## src/rtl/slot_scheduler_pkg.sv

```systemverilog
// Shared SSRNet slot-timing definitions: FSM encoding and default timing constants
// reused by the slot scheduler, OCS controller and ToR benches.
package slot_scheduler_pkg;

  typedef enum logic [1:0] {
    ST_IDLE   = 2'd0,
    ST_CONFIG = 2'd1,
    ST_DATA   = 2'd2
  } slot_state_t;

  localparam logic [31:0] DEF_CONFIG_DELAY = 32'h0000_0960;
  localparam logic [31:0] DEF_SLOT_LEN     = 32'h0000_5CD0;

endpackage

```

## src/rtl/slot_scheduler_if.sv

```systemverilog
// Control/status bundle between a slot-scheduler owner (master) and the scheduler (slave).
interface slot_scheduler_if #(
  parameter int unsigned P_SLOT_W = 1
);

  logic                i_start;
  logic                i_stop;
  logic                i_resync;
  logic [P_SLOT_W-1:0] o_slot_id;
  logic                o_slot_start;
  logic                o_cfg_window;
  logic                o_tx_window;
  logic [31:0]         o_slot_cnt;
  logic                o_running;

  modport master (
    output i_start, i_stop, i_resync,
    input  o_slot_id, o_slot_start, o_cfg_window, o_tx_window, o_slot_cnt, o_running
  );

  modport slave (
    input  i_start, i_stop, i_resync,
    output o_slot_id, o_slot_start, o_cfg_window, o_tx_window, o_slot_cnt, o_running
  );

endinterface

```

## src/rtl/slot_scheduler.sv

```systemverilog
// Time-slot sequencer for the OCS fabric: each slot is a reconfiguration guard
// (CONFIG) followed by a data phase (DATA); slot_id fans out to switches and ToRs.
module slot_scheduler
  import slot_scheduler_pkg::*;
#(
  parameter logic [31:0] P_CONFIG_DELAY = DEF_CONFIG_DELAY,
  parameter logic [31:0] P_SLOT_LEN     = DEF_SLOT_LEN,
  parameter int unsigned P_SLOT_NUM     = 2,
  parameter int unsigned P_SLOT_W       = 1
) (
  input  logic             i_clk,
  input  logic             i_rst_n,
  slot_scheduler_if.slave  io
);

  if (!((P_SLOT_LEN > P_CONFIG_DELAY) && (P_CONFIG_DELAY >= 32'd1))) begin : g_bad_timing
    $error("slot_scheduler: need P_SLOT_LEN > P_CONFIG_DELAY >= 1");
  end
  if (((64'd1 << P_SLOT_W) < 64'(P_SLOT_NUM)) || (P_SLOT_NUM < 1)) begin : g_bad_slot_w
    $error("slot_scheduler: P_SLOT_W too narrow for P_SLOT_NUM");
  end

  localparam logic [P_SLOT_W-1:0] LP_LAST_ID = P_SLOT_W'(P_SLOT_NUM - 1);
  localparam logic [31:0]         LP_LAST_CNT = P_SLOT_LEN - 32'd1;

  slot_state_t         r_state;
  logic [P_SLOT_W-1:0] r_slot_id;
  logic [31:0]         r_slot_cnt;
  logic                r_slot_start;
  logic                r_cfg_window;
  logic                r_tx_window;
  logic                r_running;
  logic                r_stop_pend;

  logic                w_last_cnt;
  logic                w_cfg_end;
  logic [31:0]         w_cnt_inc;
  logic [P_SLOT_W-1:0] w_next_id;

  assign w_cnt_inc  = r_slot_cnt + 32'd1;
  assign w_last_cnt = (r_slot_cnt == LP_LAST_CNT);
  assign w_cfg_end  = (w_cnt_inc == P_CONFIG_DELAY);
  assign w_next_id  = (r_slot_id == LP_LAST_ID) ? '0 : r_slot_id + 1'b1;

  always_ff @(posedge i_clk or negedge i_rst_n) begin
    if (!i_rst_n) begin
      r_state      <= ST_IDLE;
      r_slot_id    <= '0;
      r_slot_cnt   <= '0;
      r_slot_start <= 1'b0;
      r_cfg_window <= 1'b0;
      r_tx_window  <= 1'b0;
      r_running    <= 1'b0;
      r_stop_pend  <= 1'b0;
    end else begin
      r_slot_start <= 1'b0;
      case (r_state)
        ST_IDLE: begin
          // A simultaneous stop vetoes the start.
          if (io.i_start && !io.i_stop) begin
            r_state      <= ST_CONFIG;
            r_slot_id    <= '0;
            r_slot_cnt   <= '0;
            r_slot_start <= 1'b1;
            r_cfg_window <= 1'b1;
            r_tx_window  <= 1'b0;
            r_running    <= 1'b1;
          end
          r_stop_pend <= 1'b0;
        end
        default: begin
          if (io.i_resync) begin
            r_state      <= ST_CONFIG;
            r_slot_id    <= '0;
            r_slot_cnt   <= '0;
            r_slot_start <= 1'b1;
            r_cfg_window <= 1'b1;
            r_tx_window  <= 1'b0;
            r_stop_pend  <= 1'b0;
          end else if (w_last_cnt) begin
            // A stop seen on the final cycle still ends the run at this boundary.
            if (r_stop_pend || io.i_stop) begin
              r_state      <= ST_IDLE;
              r_slot_id    <= '0;
              r_slot_cnt   <= '0;
              r_cfg_window <= 1'b0;
              r_tx_window  <= 1'b0;
              r_running    <= 1'b0;
            end else begin
              r_state      <= ST_CONFIG;
              r_slot_id    <= w_next_id;
              r_slot_cnt   <= '0;
              r_slot_start <= 1'b1;
              r_cfg_window <= 1'b1;
              r_tx_window  <= 1'b0;
            end
            r_stop_pend <= 1'b0;
          end else begin
            r_slot_cnt <= w_cnt_inc;
            if (io.i_stop) begin
              r_stop_pend <= 1'b1;
            end
            if ((r_state == ST_CONFIG) && w_cfg_end) begin
              r_state      <= ST_DATA;
              r_cfg_window <= 1'b0;
              r_tx_window  <= 1'b1;
            end
          end
        end
      endcase
    end
  end

  assign io.o_slot_id    = r_slot_id;
  assign io.o_slot_cnt   = r_slot_cnt;
  assign io.o_slot_start = r_slot_start;
  assign io.o_cfg_window = r_cfg_window;
  assign io.o_tx_window  = r_tx_window;
  assign io.o_running    = r_running;

endmodule

```

## src/flat_wrapper.sv

```systemverilog
// flat-port wrapper written by rule: the top's interface ports become plain ports
module slot_scheduler_flat import slot_scheduler_pkg::*;
#(
  parameter logic [31:0] P_CONFIG_DELAY = DEF_CONFIG_DELAY,
  parameter logic [31:0] P_SLOT_LEN     = DEF_SLOT_LEN,
  parameter int unsigned P_SLOT_NUM     = 2,
  parameter int unsigned P_SLOT_W       = 1
)
  (i_clk, i_rst_n, io_i_start, io_i_stop, io_i_resync, io_o_slot_id, io_o_slot_start, io_o_cfg_window, io_o_tx_window, io_o_slot_cnt, io_o_running);
  slot_scheduler_if #(.P_SLOT_W(P_SLOT_W)) io_i ();
  input  logic i_clk;
  input  logic i_rst_n;
  input wire logic [$bits(io_i.i_start)-1:0] io_i_start;
  input wire logic [$bits(io_i.i_stop)-1:0] io_i_stop;
  input wire logic [$bits(io_i.i_resync)-1:0] io_i_resync;
  output wire logic [$bits(io_i.o_slot_id)-1:0] io_o_slot_id;
  output wire logic [$bits(io_i.o_slot_start)-1:0] io_o_slot_start;
  output wire logic [$bits(io_i.o_cfg_window)-1:0] io_o_cfg_window;
  output wire logic [$bits(io_i.o_tx_window)-1:0] io_o_tx_window;
  output wire logic [$bits(io_i.o_slot_cnt)-1:0] io_o_slot_cnt;
  output wire logic [$bits(io_i.o_running)-1:0] io_o_running;
  assign io_i.i_start = io_i_start;
  assign io_i.i_stop = io_i_stop;
  assign io_i.i_resync = io_i_resync;
  assign io_o_slot_id = io_i.o_slot_id;
  assign io_o_slot_start = io_i.o_slot_start;
  assign io_o_cfg_window = io_i.o_cfg_window;
  assign io_o_tx_window = io_i.o_tx_window;
  assign io_o_slot_cnt = io_i.o_slot_cnt;
  assign io_o_running = io_i.o_running;
  slot_scheduler #(.P_CONFIG_DELAY(P_CONFIG_DELAY), .P_SLOT_LEN(P_SLOT_LEN), .P_SLOT_NUM(P_SLOT_NUM), .P_SLOT_W(P_SLOT_W)) u_core (.i_clk(i_clk), .i_rst_n(i_rst_n), .io(io_i));
endmodule
```

## config.mk

```make
export PLATFORM = asap7
export DESIGN_NAME = slot_scheduler_flat
export DESIGN_NICKNAME = d
export VERILOG_FILES = /design/src/rtl/slot_scheduler_pkg.sv /design/src/rtl/slot_scheduler_if.sv /design/src/rtl/slot_scheduler.sv /design/src/flat_wrapper.sv
export SDC_FILE = /design/constraint.sdc
export NUM_CORES = 1
export LEC_CHECK = 0
export CORE_UTILIZATION = 61
export CORNER = WC
export CTS_CLUSTER_DIAMETER = 50
export DETAILED_ROUTE_END_ITERATION = 6
export DONT_BUFFER_PORTS = 1
export HOLD_SLACK_MARGIN = 2.0
export PLACE_DENSITY = 0.79
export SETUP_SLACK_MARGIN = 30.0
export SLEW_MARGIN = 20
export SYNTH_ARGS = -nofsm -noshare
export SYNTH_HDL_FRONTEND = slang
export SYNTH_SLANG_ARGS = --single-unit
```

## constraint.sdc

```tcl
# times in ps, capacitances in fF
create_clock -name i_clk -period 1635 [get_ports i_clk]
set_input_delay 490.5 -clock i_clk [delete_from_list [all_inputs] [get_ports i_clk]]
set_output_delay 490.5 -clock i_clk [all_outputs]
set_load 0.5 [all_outputs]
```

# --- Word level (Yosys, flattened, before mapping) ---
# Cells that the tools add are included.
word_totals:
  ff_bits: 40
  latchBits: 0
  ram_bits: 0
  romBits: 0
  inputBits: 5
  output_inout_bits: 37
  word_cells: 66
  memories: 0
classes:
  n_addsub: 2
  n_mul: 0
  div: 0
  magnitude_cmp: 0
  n_eq_ne: 5
  n_shift: 0
  n_mux: 38
  bitwise_logic: 0
  n_reduce_logical: 13
ops:
  columns: ["cell", "count"]
  rows:
  - ["$mux W32", 4]
  - ["$add A32 B1 Y32 const B", 1]
  - ["$eq A32 B12 Y1 const B", 1]
  - ["$eq A32 B15 Y1 const B", 1]
  - ["$mux W1", 29]
  - ["$mux W2", 5]
  - ["$reduce_bool A4 Y1", 2]
  - ["$ne A2 B1 Y1 const B", 2]
  - ["$reduce_and A2 Y1", 2]
  - ["$reduce_and A4 Y1", 1]
  - ["$reduce_bool A2 Y1", 2]
  - ["$reduce_bool A3 Y1", 1]
  - ["$eq A2 B1 Y1 const B", 1]
  - ["$logic_and A1 B1 Y1", 2]
  - ["$logic_not A2 Y1", 1]
  - ["$add A1 B1 Y1 const B", 1]
  - ["$logic_not A1 Y1", 1]
  - ["$logic_or A1 B1 Y1", 1]

# --- Logic depth before layout (Yosys ltp) ---
# Gate-level depths: netlist of run 1.
depth:
  ltp_word: 7
  ltp_mapped: 9

# --- Worst setup path after synthesis of run 1 ---
# OpenSTA, ideal clock, no wires.
synth_timing:
  kind: "input port to flip-flop"
  from: "input port io_i_resync"
  to: "register u_core.r_slot_cnt[8] (netlist: u_core.io.o_slot_cnt[8])"
  setup_time_ps: 38.3
  t_arrival_ps: 747.8
  required_time_ps: 1596.7
  setup_slack_ps: 849.0
  stages: 6
  path_cell_list: "AO21x1 > OR2x2 > BUFx2 > BUFx2 > OR3x1 > OAI21x1"
synth_between:
  elab_chain_len: 2
synth_rtl:
  columns: ["element", "line", "source"]
  rows:
  - ["start, declared", "flat_wrapper.sv:15", "input wire logic [$bits(io_i.i_resync)-1:0] io_i_resync;"]
  - ["$mux W32", "slot_scheduler.sv:72", "if (io.i_resync) begin"]
  - ["$mux W32", "slot_scheduler.sv:57", "case (r_state)"]
  - ["end signal, assigned", "slot_scheduler.sv:99", "r_slot_cnt <= w_cnt_inc;"]
  - ["end, declared", "slot_scheduler.sv:28", "logic [31:0] r_slot_cnt;"]
# Every way passes these cells.
# A chain may end at the register's enable or synchronous reset.

# --- Worst setup path after layout of run 1 ---
layout_timing:
  from: "register u_core.r_slot_cnt[10] (netlist: u_core.io.o_slot_cnt[10])"
  to: "output port io_o_slot_cnt[10]"
layout_rtl:
  columns: ["element", "line", "source"]
  rows:
  - ["end, declared", "flat_wrapper.sv:20", "output wire logic [$bits(io_i.o_slot_cnt)-1:0] io_o_slot_cnt;"]
# No word-level cell between the ends.

==> flow_summary.json, run 1 <==
{
  "wirelength_um": 780,
  "drcViolationCount": 0,
  "cts_resized": 0,
  "overflow": 0,
  "final_common_cell": "INVx1",
  "p_leak_uw": 0.398,
  "die_w_um": 9.88,
  "rsz0062_at_grt": "false",
  "yosys.cell_types.count": 32,
  "synth_warnings": 1,
  "yosys.area_share.simple": 0.278,
  "synth_seq_cells": 38,
  "endpoint_kind": "output pin",
  "place_hpwl_um": 563,
  "synth-xor-area-share": 0.0300,
  "hp-class": "reg2reg",
  "diodes": 0,
  "synthToLayoutAreaGrowth_pct": 5.12,
  "powerDensity_mw_per_mm2": 1230,
  "grt_pass1_vias": 2457,
  "cts_setup_buffers": 0,
  "ys_seq_area_frac": 0.380,
  "cts_htree_levels": 2,
  "die_y_um": 9.88,
  "maxCapViolCount": 0,
  "fin_skew_ps": 10.1,
  "synth_comb_area_leader": "simple AND/OR/NAND/NOR gates",
  "cpLargestDelayFamily": "flip-flops",
  "antenna_left": 0,
  "wl_per_cell_um": 2.13,
  "worstPathBufferInverterCount": 1,
  "fillers": 347,
  "cts_tree": "built",
  "crit_required_ps": 1145,
  "multi_input_area_sq_um": 19.4,
  "cts_buffer_depth": 2,
  "finalSetupViolations": 0,
  "cts-root-buf": "BUFx2",
  "insertion_delay_ps": 82,
  "fin_tns_setup_ps": 0,
  "rows": 28,
  "gr-usage-all-layers": 0.0974,
  "crit_path_top_delay_cell": "DFFASRHQNx1",
  "io_pins": 42,
  "place_congestion": 0.548,
  "dr.first_iter.drc_count": 82,
  "slew_headroom": 0.285,
  "path_class": "reg2out",
  "layout_common_cells": "INVx1 (41), DFFASRHQNx1 (38), TIEHIx1 (38), AO21x1 (22)",
  "grt_pass1_wl_mm": 1.22,
  "path_clk_slew_ps": 59,
  "cts.sinks": 38,
  "drive_gt1_frac": 0.158,
  "tightest_slew_ps": 229,
  "first_pass_iters": 3,
  "start_util": 0.640,
  "holdWs_ps": 101,
  "syn_inst": 291,
  "setup.worst_path.start_class": "flip-flop",
  "max_freq_ghz": 1.30,
  "worstPathMaxFanout": 6,
  "grt_max_degree": 39,
  "viasPerCell": 7.86,
  "cts_buffers": 5,
  "hold_viol": 0,
  "dieArea_sq_um": 97.6,
  "period_share": 0.470,
  "slew_violations": 0,
  "cpPeakStageDelay_ps": 136,
  "status": "completed",
  "io_buffers": 0,
  "core_region_area_sq_um": 59.2,
  "syn_area_per_cell_sq_um": 0.130,
  "fin_nets": 315,
  "crit_chain": "INVx1",
  "fin_crit_ps": 769,
  "synth_fa_ha_area_frac": 0,
  "regArea_sq_um": 14.4,
  "synth_compound_area_frac": 0.204,
  "syn_area_sq_um": 37.9,
  "crit_arrival_ps": 279,
  "peakVddDrop_uv": 329,
  "num_vias": 2885,
  "ctsHoldBuffers": 0
}
## flip-flops by register name, indices dropped and copies added (netlist names)
name	count
u_core.io.o_cfg_window	1
u_core.io.o_running	1
u_core.io.o_slot_cnt	32
u_core.io.o_slot_id	1
u_core.io.o_slot_start	1
u_core.r_state	1
u_core.r_stop_pend	1
## per-stage QoR
stage	setup WS [ps]	instance area [sq um]	cells	power, uW	util
after global routing	856	39.8	367	50.8	0.673
after floorplan	849	39.5	328	35.1	-
after global placement	836	38.9	357	36.3	0.657
final	866	39.8	367	49.0	0.673
after CTS	867	39.6	365	48.1	0.668
after detailed placement	830	38.9	357	36.5	0.657
## layout make-up
class,instances,share of cell area
clock buffers,6,0.0135
clock inverters,2,0.00366
inverters,41,0.0450
multi-input cells,184,0.487
flip-flops and latches,38,0.362
well taps,56,0.0410
tie cells,38,0.0417
repair buffers,2,0.00659
## routing by layer
layer,up-vias,routed length (um),share of wire,GRT usage
M1,1022,-,-,-
M2,1582,274,0.35,0.231
M3,247,366,0.47,0.187
M4,34,109,0.14,0.0335
M5,0,30,0.038,0.0254
M6,0,0,0,0
M7,-,0,0,0
## final timing paths
kind,start,to,slack [ps],cells past startpoint
max in group asynchronous,i_rst_n,u_core.io.o_slot_cnt[20]$_DFFE_PN0P_,1245,0
worst min register to register,u_core.io.o_slot_cnt[16]$_DFFE_PN0P_,u_core.io.o_slot_cnt[16]$_DFFE_PN0P_,101,1
min in group asynchronous,i_rst_n,u_core.io.o_slot_cnt[27]$_DFFE_PN0P_,366,0
worst min-delay path,u_core.io.o_slot_cnt[16]$_DFFE_PN0P_,u_core.io.o_slot_cnt[16]$_DFFE_PN0P_,101,1
worst max-delay path,u_core.io.o_slot_cnt[10]$_DFFE_PN0P_,io_o_slot_cnt[10],866,1
worst max register to register,u_core.io.o_slot_cnt[4]$_DFFE_PN0P_,u_core.r_state[1]$_DFFE_PN0P_,943,7
## worst register-to-register path, delay by kind of cell, from the launching register on
kind / cells / stage delay [ps]
AOI/OAI and AO/OA: 1 / 23
xor gates and xnor gates: 1 / 62
DFF: 1 / 127
and+or+nand+nor: 5 / 455
## cell families after synthesis
family | after synthesis
other | 1
buffers and inverters | 68
flip-flops | 38
AND/OR/NAND/NOR | 105
AO/OA/AOI/OAI | 72
XOR/XNOR | 7
## synth_stat cells
cell | n | share of area
INVx1 | 41 | 0.047
DFFASRHQNx1 | 38 | 0.38
BUFx2 | 23 | 0.044
AO21x1 | 22 | 0.051
OR3x1 | 16 | 0.037
OR4x1 | 16 | 0.043
NOR2x1 | 13 | 0.030
AO32x1 | 12 | 0.037
AOI21x1 | 12 | 0.037
OAI21x1 | 12 | 0.037
NAND2x1 | 9 | 0.021
OR2x2 | 9 | 0.021
AND3x1 | 8 | 0.018
OA21x2 | 8 | 0.022
AND2x2 | 7 | 0.016
AND5x1 | 6 | 0.018
OR5x1 | 6 | 0.018
XNOR2x2 | 6 | 0.025
AND4x1 | 5 | 0.013
BUFx6f | 4 | 0.015
NOR3x1 | 4 | 0.017
OR4x2 | 3 | 0.0092
OR5x2 | 2 | 0.0069
AO21x2 | 1 | 0.0027
AO221x1 | 1 | 0.0038
AO22x1 | 1 | 0.0035
AOI22x1 | 1 | 0.0038
NOR3x2 | 1 | 0.0077
OA211x2 | 1 | 0.0031
OA22x2 | 1 | 0.0038
TIEHIx1 | 1 | 0.0012
XNOR2x1 | 1 | 0.0046
## power breakdown
part           internal, uW  switching [uW]
clock network          4.49            7.45
registers              15.4            2.31
logic                  7.87            11.0
total                  27.8            20.8
(Power assumes the default switching activity.)
==> run 2, diff against run 1 <==
==> constraint.sdc (replaced) <==
# times in ps, capacitances in fF
create_clock -name i_clk -period 790 [get_ports i_clk]
set_input_delay 237 -clock i_clk [delete_from_list [all_inputs] [get_ports i_clk]]
set_output_delay 237 -clock i_clk [all_outputs]
set_load 0.5 [all_outputs]
==> run 2 against run 1 <==
Sequential cell count did not move. Critical path depth rose by 6. Routed wire length rose by 0.51%. Global-route usage rose by 0.23 points. Sequential share of layout area fell by 0.21 points. Via count fell by 0.52%. Worst setup slack got worse by 760 ps.
==> flow_summary.json, run 2 (synthesis gave the netlist of run 1 again) <==
{
  "status": "completed",
  "path_clk_slew_ps": 55,
  "final_common_cell": "INVx1",
  "slew_violations": 0,
  "cts_setup_buffers": 0,
  "crit_arrival_ps": 731,
  "crit_path_top_delay_cell": "OR5x1",
  "dieArea_sq_um": 97.6,
  "cts.sinks": 38,
  "regArea_sq_um": 14.4,
  "maxCapViolCount": 0,
  "ctsHoldBuffers": 0,
  "cpMostUsedCell": "OR4x1",
  "wl_per_cell_um": 2.13,
  "fin_crit_ps": 680,
  "cp-startpoint": "u_core.io.o_slot_cnt[4]$_DFFE_PN0P_",
  "die_w_um": 9.88,
  "layout_common_cells": "INVx1 (41), DFFASRHQNx1 (38), TIEHIx1 (38), AO21x1 (22)",
  "cts_resized": 0,
  "use_m2": 0.222,
  "cpLargestDelayFamily": "simple AND/OR/NAND/NOR gates",
  "crit_required_ps": 841,
  "setup.worst_path.start_class": "flip-flop",
  "die_y_um": 9.88,
  "endpoint_kind": "flip-flop",
  "rsz0062_at_grt": "false",
  "diodes": 0,
  "fin_nets": 316,
  "largest_reg_flops": 32,
  "grt_pass1_wl_mm": 1.25,
  "wirelength_um": 784,
  "cts_buffers": 5,
  "path_class": "reg2reg",
  "max_freq_ghz": 1.47,
  "fin_tns_setup_ps": 0,
  "io_buffers": 0,
  "start_util": 0.640,
  "insertion_delay_ps": 82,
  "fin_skew_ps": 10.5,
  "rows": 28,
  "num_vias": 2870,
  "r2r_start": "u_core.io.o_slot_cnt[4]$_DFFE_PN0P_",
  "worstPathBufferInverterCount": 0,
  "peakVddDrop_uv": 1190,
  "overflow": 0,
  "drive_gt1_frac": 0.160,
  "cts_tree": "built",
  "drcViolationCount": 0,
  "hp-class": "reg2reg",
  "slew_headroom": 0.289,
  "tightest_slew_ps": 227,
  "r2r-end": "u_core.r_state[1]$_DFFE_PN0P_",
  "whs_path_depth": 1,
  "p_leak_uw": 0.404,
  "ff2ff_path_depth": 7,
  "synthToLayoutAreaGrowth_pct": 5.73,
  "hold_viol": 0,
  "pre_cts_ws_ps": 117,
  "cts_htree_levels": 2,
  "period_share": 0.861,
  "hp-start": "u_core.io.o_slot_cnt[16]$_DFFE_PN0P_",
  "gr-max-usage-layer": "M2",
  "finalCoreUtilization": 0.677,
  "multi_input_area_sq_um": 19.4,
  "dr.first_iter.drc_count": 61,
  "first_pass_iters": 4,
  "hold_end": "u_core.io.o_slot_cnt[16]$_DFFE_PN0P_",
  "place_hpwl_um": 580,
  "layout_setup_ws_ps": 110,
  "core_region_area_sq_um": 59.2,
  "cts_buffer_depth": 2,
  "crit_chain": "OR5x1 -> OR4x2 -> NOR3x1 -> XNOR2x2 -> OR4x1 -> OR4x1 -> AOI21x1",
  "io_pins": 42,
  "place_congestion": 0.563,
  "use_m3": 0.202,
  "grtUsagem4": 0.0372,
  "finalSetupViolations": 0,
  "worstPathMaxFanout": 13,
  "fillers": 344,
  "cpPeakStageDelay_ps": 130,
  "antenna_left": 0,
  "powerDensity_mw_per_mm2": 2630,
  "cts-root-buf": "BUFx2",
  "gr-usage-all-layers": 0.0997,
  "r2r_slack_ps": 110,
  "grt_pass1_vias": 2481,
  "viasPerCell": 7.80,
  "grt_max_degree": 39
}
run 2: cell type report:
type | instances | area share
Multi-Input combinational cell | 184 | 0.484
Sequential cell | 38 | 0.360
Inverter | 41 | 0.0448
Tie cell | 38 | 0.0415
Tap cell | 56 | 0.0408
Clock buffer | 7 | 0.0193
Timing Repair Buffer | 3 | 0.00837
Clock inverter | 1 | 0.00182
run 2: worst max-delay path by stage:
stage / endpoint / slack (ps) / depth (start not counted)
finish: u_core.r_state[1]$_DFFE_PN0P_ / 110 / 7
global route: u_core.r_state[1]$_DFFE_PN0P_ / 90 / 7
CTS: u_core.r_state[1]$_DFFE_PN0P_ / 111 / 7
detailed placement: u_core.r_state[1]$_DFFE_PN0P_ / 117 / 7
global placement: u_core.r_state[1]$_DFFE_PN0P_ / 125 / 7
floorplan: u_core.r_state[1]$_DFFE_PN0P_ / 175 / 9
run 2: worst reg2reg max path: stages, from the launching register on:
cell,delay [ps]
DFFASRHQNx1,124
OR5x1,130
OR4x2,131
NOR3x1,58
XNOR2x2,66
OR4x1,57
OR4x1,65
AOI21x1,21
run 2: report_power, final:
group | leakage (uW) | internal [uW] | switching [uW]
sequential | 0.0715 | 31.9 | 4.79
clock | 0.0143 | 13.8 | 15.0
combinational | 0.318 | 16.3 | 23.1
run 2: metrics by stage:
stage | instance area, sq um | cells | total power (uW) | hold slack (ps)
after floorplan | 39.5 | 328 | 72.1 | 90.8
after global placement | 38.9 | 358 | 75.1 | 101
after detailed placement | 38.9 | 358 | 75.9 | 102
after CTS | 39.8 | 366 | 104 | 100
after global routing | 40.1 | 368 | 109 | 105
final | 40.1 | 368 | 105 | 101
run 2: per-layer routing:
metal  vias up  wire length (um)
M4          34               110
M1        1024                 -
M5           0                28
M7           -                 0
M2        1574               263
M3         238               381
M6           0                 0
